### src/rtl/fetch_pkg.sv
// Shared types and constants for the instruction fetch sequencer.
// Jump and halt opcodes all live in the 1111?? group.
package fetch_pkg;

  localparam int PC_W    = 10;
  localparam int INSTR_W = 16;
  localparam int OP_W    = 6;
  localparam int OP_MSB  = INSTR_W - 1;
  localparam int OP_LSB  = INSTR_W - OP_W;

  typedef enum logic [1:0] {
    ST_IDLE,
    ST_REQ,
    ST_ISSUE,
    ST_HALTED
  } state_t;

  localparam logic [OP_W-1:0] OP_J    = 6'b111100;
  localparam logic [OP_W-1:0] OP_JZ   = 6'b111101;
  localparam logic [OP_W-1:0] OP_JNZ  = 6'b111110;
  localparam logic [OP_W-1:0] OP_HALT = 6'b111111;

endpackage

### src/rtl/fetch_unit_pc_next.sv
// Combinational next-PC selection for the issue cycle: sequential step,
// unconditional/conditional jump to the target field, or hold on HALT.
module fetch_unit_pc_next
  import fetch_pkg::*;
(
  input  logic [OP_W-1:0] opcode,
  input  logic            z,
  input  logic [PC_W-1:0] pc,
  input  logic [PC_W-1:0] target,
  output logic [PC_W-1:0] pc_nxt,
  output logic            halt
);

  logic [PC_W-1:0] pc_inc;

  // pc + 1 wraps modulo 2^PC_W by truncation
  assign pc_inc = pc + PC_W'(1);

  always_comb begin
    // NOTE: both outputs get a default before the case so no path leaves them
    // unassigned, which would otherwise infer a latch.
    pc_nxt = pc_inc;
    halt   = 1'b0;
    case (opcode)
      OP_J:    pc_nxt = target;
      OP_JZ:   pc_nxt = z ? target : pc_inc;
      OP_JNZ:  pc_nxt = z ? pc_inc : target;
      OP_HALT: begin
        pc_nxt = pc;
        halt   = 1'b1;
      end
      default: ;
    endcase
  end

endmodule

### src/rtl/fetch_unit.sv
// Instruction fetch sequencer: owns the PC, fetches over a req/ack handshake
// and issues each instruction for exactly one cycle.
module fetch_unit
  import fetch_pkg::*;
(
  input  logic               reloj,
  input  logic               reset,
  input  logic               run,
  input  logic               z,
  output logic               imem_req,
  output logic [PC_W-1:0]    imem_addr,
  input  logic               imem_ack,
  input  logic [INSTR_W-1:0] imem_data,
  output logic [INSTR_W-1:0] instr,
  output logic [OP_W-1:0]    opcode,
  output logic               instr_valid,
  output logic [PC_W-1:0]    pc,
  output logic               halted
);

  state_t          state;
  logic [PC_W-1:0] pc_nxt;
  logic            halt_op;

  assign opcode    = instr[OP_MSB:OP_LSB];
  assign imem_addr = pc;

  fetch_unit_pc_next u_pc_next (
    .opcode (opcode),
    .z      (z),
    .pc     (pc),
    .target (instr[PC_W-1:0]),
    .pc_nxt (pc_nxt),
    .halt   (halt_op)
  );

  always_ff @(posedge reloj or negedge reset) begin
    if (!reset) begin
      state       <= ST_IDLE;
      pc          <= '0;
      instr       <= '0;
      instr_valid <= 1'b0;
      imem_req    <= 1'b0;
      halted      <= 1'b0;
    end else begin
      // NOTE: non-blocking assignments throughout; the later assignment in a
      // branch overrides this default, giving a one-cycle issue strobe.
      instr_valid <= 1'b0;
      case (state)
        ST_IDLE: begin
          if (run) begin
            state    <= ST_REQ;
            imem_req <= 1'b1;
          end
        end
        ST_REQ: begin
          // run is not looked at here: an outstanding request always completes
          if (imem_ack) begin
            instr       <= imem_data;
            imem_req    <= 1'b0;
            instr_valid <= 1'b1;
            state       <= ST_ISSUE;
          end
        end
        ST_ISSUE: begin
          pc <= pc_nxt;
          if (halt_op) begin
            state  <= ST_HALTED;
            halted <= 1'b1;
          end else if (run) begin
            state    <= ST_REQ;
            imem_req <= 1'b1;
          end else begin
            state <= ST_IDLE;
          end
        end
        ST_HALTED: ;
        default: state <= ST_IDLE;
      endcase
    end
  end

endmodule
### config.mk
export PLATFORM = asap7
export DESIGN_NAME = fetch_unit
export DESIGN_NICKNAME = d
export VERILOG_FILES = /design/src/rtl/fetch_pkg.sv /design/src/rtl/fetch_unit_pc_next.sv /design/src/rtl/fetch_unit.sv
export SDC_FILE = /design/constraint.sdc
export NUM_CORES = 1
export LEC_CHECK = 0
export BUFFER_PORTS_ARGS = -buffer_cell BUFx2_ASAP7_75t_R
export CORE_UTILIZATION = 51
export CORNER = TC
export DETAILED_ROUTE_END_ITERATION = 10
export PLACE_DENSITY = 0.9
export SYNTH_ARGS = -nofsm -noshare
export SYNTH_HDL_FRONTEND = slang
export SYNTH_SLANG_ARGS = --single-unit
### constraint.sdc
# times in ps, capacitances in fF
create_clock -name reloj -period 320 [get_ports reloj]
set_clock_uncertainty 10 [all_clocks]
set_input_delay 64 -clock reloj [delete_from_list [all_inputs] [get_ports reloj]]
set_output_delay 64 -clock reloj [all_outputs]
set_load 3 [all_outputs]
Yosys cells after proc, flatten, opt, wreduce, memory -nomap -nowiden
Index checks and enable logic that the tools add are counted.
- add/subtract/negate cells: 1
- equality and inequality tests: 9
- muxes and demuxes: 15
- bitwise gates (word level): 1
- reduce and logical (&&, ||, !) cells: 7
- operators by type and width (kind ; number):
    $pmux W10 S4 ; 1
    $eq A6 B6 Y1 const B ; 4
    $mux W10 ; 2
    $add A10 B1 Y10 const B ; 1
    $mux W1 ; 7
    $mux W2 ; 3
    $ne A2 B2 Y1 const B ; 3
    $pmux W2 S3 ; 1
    $reduce_and A2 Y1 ; 3
    $reduce_and A3 Y1 ; 2
    $pmux W1 S3 ; 1
    $reduce_bool A3 Y1 ; 1
    $eq A2 B1 Y1 const B ; 1
    $eq A2 B2 Y1 const B ; 1
    $logic_not A2 Y1 ; 1
    $not A1 Y1 ; 1
- flip-flop bits (word level): 31
- input port bits: 21
- output and inout bits: 45

Depth between registers and ports, before layout
Gate-level depths: netlist (run 1).
- word-level depth: 4
- mapped depth: 7

Cells and area by module
Synthesis (run 1) repeated with hierarchy kept, for this count alone.
- cell total of the unflattened synthesis: 215
- area, all modules: 27.177 um^2
- by module, submodules not included (module ; times used ; cells each ; area an instance (um^2) ; sequential area each (um^2)):
    fetch_unit ; 1 ; 150 ; 21.156 ; 11.751
    fetch_unit_pc_next ; 1 ; 65 ; 6.022 ; 0.000

Least setup slack after synthesis (run 1)
OpenSTA, ideal clock, no wires.
- kind: reg-to-reg
- start: reg instr[14]
- end: reg pc[1] (netlist: imem_addr[1])
- arrival: 256.6 ps
- slack: 32.1 ps
- cell stages (with the launch flop): 8
- path buffers: 2
- clock period less this slack: 287.9 ps
- cells stage by stage: DFFASRHQNx1 > OR4x2 > OR3x1 > BUFx6f > NAND2x2 > BUFx6f > AO21x1 > AO32x2
- word-level cells in the longest chain between the ends: 3
- elaborated cells on any way between the ends: 7
- those cells by class: eq/ne: 4; mux: 1; bitwise: 1; reduce/logical: 1
- ends and longest elaborated chain (item ; line ; RTL):
    start, declared ; fetch_unit.sv:14 ; output logic [INSTR_W-1:0] instr,
    start signal, assigned ; fetch_unit.sv:59 ; instr <= imem_data;
    parallel branches: the longest is 3 deep, another holds $pmux W10 S4 ; -- ;
    end signal, assigned ; fetch_unit.sv:66 ; pc <= pc_nxt;
    end, declared ; fetch_unit.sv:17 ; output logic [PC_W-1:0] pc,
Parallel ways; which one is timed is not known.
A chain may end at the register's enable or synchronous reset.

Worst setup path in the final report (run 1)
- start: reg instr[14]
- end: reg pc[5] (netlist: imem_addr[5])
The elaborated chain is that of the path after synthesis.

==> results of run 1 <==
## path summary, 6_finish.rpt
kind / start / endpoint / slack, ps / depth (start not counted)
worst max-delay path: instr[14]$_DFFE_PN0P_ / imem_addr[5]$_DFFE_PN0P_ / 15 / 5
worst min-delay path: imem_data[5] / instr[5]$_DFFE_PN0P_ / 19 / 2
worst max register to register: instr[14]$_DFFE_PN0P_ / imem_addr[5]$_DFFE_PN0P_ / 15 / 5
worst min register to register: imem_req$_DFFE_PN0P_ / imem_req$_DFFE_PN0P_ / 51 / 1
max in group asynchronous: reset / instr[14]$_DFFE_PN0P_ / 248 / 1
min in group asynchronous: reset / imem_addr[7]$_DFFE_PN0P_ / 21 / 1
## cell usage after synthesis, types with 2 or more instances
cell type,number
AND4x1,2
BUFx6f,2
OR2x2,2
OR3x1,9
BUFx2,22
OAI21x1,2
AO32x2,3
OA21x2,7
AOI22x1,3
AND2x2,4
DFFASRHQNx1,31
AO21x1,27
OR4x1,5
NAND2x1,4
INVx1,36
OAI22x1,2
NOR2x1,19
AO32x1,2
## metal layers
metal	track usage, %	share of wire [%]	vias up
M6	0	0	0
M4	5.42	16	27
M3	15.4	46	146
M7	0	0	-
M1	-	-	751
M2	17.1	34	1025
M5	2.56	4.3	0
## critical path, stage by stage (launching register included)
cell         delay (ps)
DFFASRHQNx1          74
OR4x2                51
OR3x1                55
NAND2x2              45
AO21x1               24
AO32x2               28
## cell families after synthesis
group           count (synthesis)  synth area share [%]
simple gates                   49                  17.9
flops                          31                  46.7
other cells                     1                 0.174
compound gates                 51                  21.4
buf+inv                        60                  13.8
## layout make-up
type | instances | area share (%)
Tap cell | 50 | 4.54
Sequential cell | 31 | 36.6
Inverter | 36 | 4.91
Timing Repair Buffer | 71 | 16.4
Clock buffer | 8 | 2.45
Tie cell | 31 | 4.23
Multi-Input combinational cell | 100 | 30.8
## state kept, by name, summed over array words and instances (netlist names)
signal       flops
imem_req         1
instr_valid      1
instr           16
halted           1
state            2
imem_addr       10
## where the power goes
group          total, mW  leakage, nW  internal [mW]  switching [mW]
sequential         0.232         5.32          0.184          0.0485
clock             0.0773        0.887         0.0397          0.0376
combinational      0.367         15.5          0.158           0.210
total              0.677         21.7          0.381           0.296
## metrics by stage
stage          setup slack, ps  cell area (sq um)  instances  util (%)
2_1_floorplan             32.1               26.5        222         -
3_3_place_gp              26.0               31.3        319      66.6
3_5_place_dp              19.7               31.3        319      66.6
4_1_cts                   15.4               32.1        327      68.2
5_1_grt                   5.02               32.1        327      68.2
6_report                  14.5               32.1        327      68.2
==> summary.md, run 1 <==
| Metric | Value |
|---|---|
| DR vias | slightly below 2000 |
| Nets@finish | 297 |
| Post-synth top area cell | DFFASRHQNx1 |
| Num Clock Sinks | 31 |
| Number of synthesized register bits | 31 |
| Commonest non-fill, non-tap cell in the layout | BUFx2 |
| Leakage power figure | 21.7 nW |
| Die Ht | about 9 um |
| Seq/Total Area, Yosys | between 40% and 50% |
| Num ports | 66 |
| TritonCTS buffer count | 5 |
| Flip-flop and latch area | between 10 and 15 sq um |
| Skew-Pair Late Insertion Delay | about 50 ps |
| Crit path arrival time | about 330 ps |
| CP Launch Type | register |
| Post-DRT Antenna Nets | 0 |
| Detailed placement HPWL | between 300 and 400 um |
| Fillcell total | 276 |
| TritonCTS clock tree | done |
| # diodes | 0 |
| Total chip power | between 600 and 700 uW |
| Mapped cell area | 25.2 sq um |
| Core box area | ~47 sq um |
| Fmax | 3270 MHz |
| CTS Buffer Depth | 2 |
| H-tree depth | 2 |
| Clock slew at the register clock pins of the worst setup and hold paths | between 20 and 30 ps |
| GRT overflow | 0 |
| Share of cells above drive strength 1 | between 30% and 40% |
| Die W | roughly 9 um |
| Syn Area/Cell | around 0.13 sq um |
| Critical path class | register to register |
| Port bufs | 65 |
| Max_slew headroom | about three fifths |
| Vias per cell | approximately 6.0 |
| Synth top area cells | DFFASRHQNx1 (47%), AO21x1 (9.4%), NOR2x1 (6.6%) |
| Min Hold Slack | approximately 19 ps |
| Main synth FF type | DFFASRHQNx1 |
| WP data required | roughly 340 ps |
| GRT Total Usage | about 8.2% |
| M4 Routed Length | 79 um |
| Worst-Margin Slew | 133 ps |
| Vias in the first global route | around 1900 |
| Setup TNS | 0 ps |
| Post_cts resized | 0 |
| Starting density of the core | 53.5% |
| Status | finished, final reports clean |
| Minimum clock period | 305 ps |
| Cells after Synth | ~190 |
| Most frequent cells in the layout | BUFx2 (71), INVx1 (36), DFFASRHQNx1 (31), TIEHIx1 (31), AO21x1 (27) |
| DIE AREA | between 80 and 90 sq um |
| Multi-input gate area | 9.90 sq um |
| RSZ-0062 raised after global routing | no |
| CTS root buffer | BUFx2 |
| Std-Cell Rows | 25 |
| Post-CTS setup buffers | 0 |
| Final Cycle Share | around 95% |
| Fin. Hold Viols | 0 |
| Final setup violation count | 0 |
| Worst ir drop on vdd | about 3500 uV |
| Count of cell types in the netlist | 28 |
| Power per Cell Area | 21100 nW/um^2 |
| M3 Wirelength | 232 um |
| Worst Hold Class | primary input to register |
| Element type at the critical path end | register |
| Final wirelength | between 500 and 600 um |
| TritonRoute pass-1 iters | 2 |
| Worst Path Max Fanout | 11 |
| Drt drc | 0 |
| First-pass GRT wire length | approximately 830 um |
| GP Congestion | 0.514 |
| Synthesis Warnings | 1 |
| Cts hold-fix bufs | 0 |
| Max cap viols | 0 |
| Max Transition Viols Final | 0 |
| Wl on M2 | approximately 170 um |
| Largest net degree at the start of global routing | 35 |
| Synth async-reset ratio | 100% |
| Share of the synthesized area in the top cell type | between 40% and 50% |
| DRT iter0 DRCs | roughly 40 |
| Routed WL per cell | around 1.5 um |
| Area delta synth->final | 27.5% |
Note: power is estimated with default switching activity, not from simulation.
==> run 2: changes to the inputs <==
--- a/config.mk
+++ b/config.mk
@@ -10,6 +10,7 @@
 export CORNER = TC
 export DETAILED_ROUTE_END_ITERATION = 10
 export PLACE_DENSITY = 0.9
+export REMOVE_ABC_BUFFERS = 1
 export SYNTH_ARGS = -nofsm -noshare
 export SYNTH_HDL_FRONTEND = slang
 export SYNTH_SLANG_ARGS = --single-unit
==> summary.md, run 2 (same netlist as run 1, synthesis figures left out) <==
| Metric | Value |
|---|---|
| DRT iter0 DRCs | 15 (-63%) |
| GRT overflow | 0 (unchanged) |
| Pint | 382 uW (+0.24%) |
| Post-CTS setup buffers | 0 (unchanged) |
| # diodes | 0 (unchanged) |
| DIE AREA | 81.4 sq um (unchanged) |
| Port bufs | 65 (unchanged) |
| Buffers & Inverters on Critical Path | 0 (unchanged) |
| Clock slew at the register clock pins of the worst setup and hold paths | 30 ps (about the same) |
| Element type at the critical path end | register |
| Power per Cell Area | 21100 nW/um^2 (-0.14%) |
| Starting density of the core | 53.5% (unchanged) |
| Final setup violation count | 0 (unchanged) |
| Critical path class | register to register |
| Multi-input gate area | 9.90 sq um (unchanged) |
| Slowest cell on the critical path | DFFASRHQNx1 |
| Share of cells above drive strength 1 | 35.7% (unchanged) |
| Worst ir drop on vdd | 3380 uV (-3.0%) |
| WP data required | 343 ps (about the same) |
| Num Clock Sinks | 31 (unchanged) |
| Seq pwr share | 34.4% (about the same) |
| Largest register FFs | 16 (unchanged) |
| Clock power frac | 11.2% (-0.2 points) |
| Min Hold Slack | 17.5 ps (-1.65 ps) |
| Final wirelength | 491 um (-3.0%) |
| FF-to-FF path depth | 5 (unchanged) |
| RSZ-0062 raised after global routing | no |
| Comb pwr share | 54.4% (about the same) |
| Critical Path, Cell by Cell | OR4x2 > OR3x1 > NAND2x2 > AO21x1 > AO32x2 |
| Total chip power | 677 uW (about the same) |
| M3 Wirelength | 235 um (+1.3%) |
| Status | finished, final reports clean |
| Final Non-Filler Cells | 327 (unchanged) |
| Post_cts resized | 0 (unchanged) |
| Skew-Pair Late Insertion Delay | 50 ps (about the same) |
| Wl on M2 | 159 um (-7.0%) |
| TritonCTS clock tree | done |
| Commonest non-fill, non-tap cell in the layout | BUFx2 |
| CP peak stage delay | 72 ps (-2 ps) |
| Fin util | 68.3% (+0.093 points) |
| CTS root buffer | BUFx2 |
| Drt drc | 0 (unchanged) |
| Fmax | 3310 MHz (+0.99%) |
| CTS Buffer Depth | 2 (unchanged) |
| Leakage power figure | 21.8 nW (+0.67%) |
| M4 Routed Length | 68 um (-14%) |
| Most frequent cells in the layout | BUFx2 (70), INVx1 (36), DFFASRHQNx1 (31), TIEHIx1 (31), AO21x1 (27) |
| Final Cycle Share | 94.5% (-0.94 points) |
| Minimum clock period | 302 ps (-3.00 ps) |
| GRT Total Usage | 7.81% (-0.38 points) |
| Crit path depth | 5 (unchanged) |
| Setup TNS | 0 ps (unchanged) |
| H-tree depth | 2 (unchanged) |
| Worst Hold Class | primary input to asynchronous set/reset pin |
| Nets@finish | 298 (+0.34%) |
| Flip-flop and latch area | 11.8 sq um (unchanged) |
| Top Family by Delay on Critical Path | simple AND/OR/NAND/NOR gates |
| Max_slew headroom | 58.0% (-0.46 points) |
| First-pass GRT wire length | 791 um (-4.4%) |
| Vias per cell | 5.97 (+0.10%) |
| NetSw | 295 uW (-0.32%) |
| Detailed placement HPWL | 405 um (+1.9%) |
| DR vias | 1951 (+0.10%) |
| Post-DRT Antenna Nets | 0 (unchanged) |
| Cts hold-fix bufs | 0 (unchanged) |
| Fillcell total | 260 (-5.8%) |
| Worst-Margin Slew | 134 ps (+1.48 ps) |
| Inst Count DP | 320 (+0.31%) |
| TritonRoute pass-1 iters | 3 (+1) |
| Std-Cell Rows | 25 (unchanged) |
| Switching Share | 43.6% (-0.14 points) |
| Largest net degree at the start of global routing | 32 (-8.6%) |
| Die Ht | 9.02 um (unchanged) |
| Crit path arrival time | 326 ps (-3 ps) |
| Die W | 9.02 um (unchanged) |
| Core box area | 47.0 sq um (unchanged) |
| Vias in the first global route | 1818 (-2.4%) |
| Fin. Hold Viols | 0 (unchanged) |
| Max Transition Viols Final | 0 (unchanged) |
| Largest reg by FF count | instr |
| TritonCTS buffer count | 5 (unchanged) |
| CP Launch Type | register |
| GP Congestion | 0.497 (-3.4%) |
| Max cap viols | 0 (unchanged) |
| Worst Path Max Fanout | 11 (unchanged) |
| Routed WL per cell | 1.50 um (-3.0%) |
| Area delta synth->final | 27.7% |
| Num ports | 66 (unchanged) |
## run 2: path summary, 6_finish.rpt
kind | from | endpoint | slack [ps]
worst max-delay path | instr[14]$_DFFE_PN0P_ | imem_addr[4]$_DFFE_PN0P_ | 18
worst min-delay path | reset | halted$_DFFE_PN0P_ | 18
worst max register to register | instr[14]$_DFFE_PN0P_ | imem_addr[4]$_DFFE_PN0P_ | 18
worst min register to register | imem_req$_DFFE_PN0P_ | imem_req$_DFFE_PN0P_ | 50
max in group asynchronous | reset | instr_valid$_DFF_PN0_ | 246
min in group reloj | imem_data[9] | instr[9]$_DFFE_PN0P_ | 19
## run 2: layout make-up
class                           instances  area share [%]
Sequential cell                        31            36.6
Inverter                               36            4.90
Timing Repair Buffer                   72            16.7
Multi-Input combinational cell        100            30.8
Tie cell                               31            4.22
Tap cell                               50            4.54
Clock buffer                            7            2.31
## run 2: metal layers
layer,vias to the layer above,share of wire (%),track usage (%)
M4,39,14,4.27
M2,1008,32,16.2
M5,0,5.5,2.94
M1,752,-,-
M3,152,48,15.0
M6,0,0,0
M7,-,0,0
## run 2: per-stage QoR
stage,setup slack (ps),cell area (sq um)
CTS,19.8,32.1
floorplan,14.4,24.6
global route,12.4,32.1
finish,17.5,32.1
detailed placement,23.5,31.4
global placement,29.4,31.4
## run 2: power by group through the flow
stage	sequential [mW]	combinational [mW]	clock, mW
3_3_place_gp	0.234	0.367	0
6_report	0.233	0.368	0.0761
4_1_cts	0.233	0.371	0.0769
3_5_place_dp	0.236	0.370	0
5_1_grt	0.236	0.385	0.0804
2_1_floorplan	0.235	0.245	0
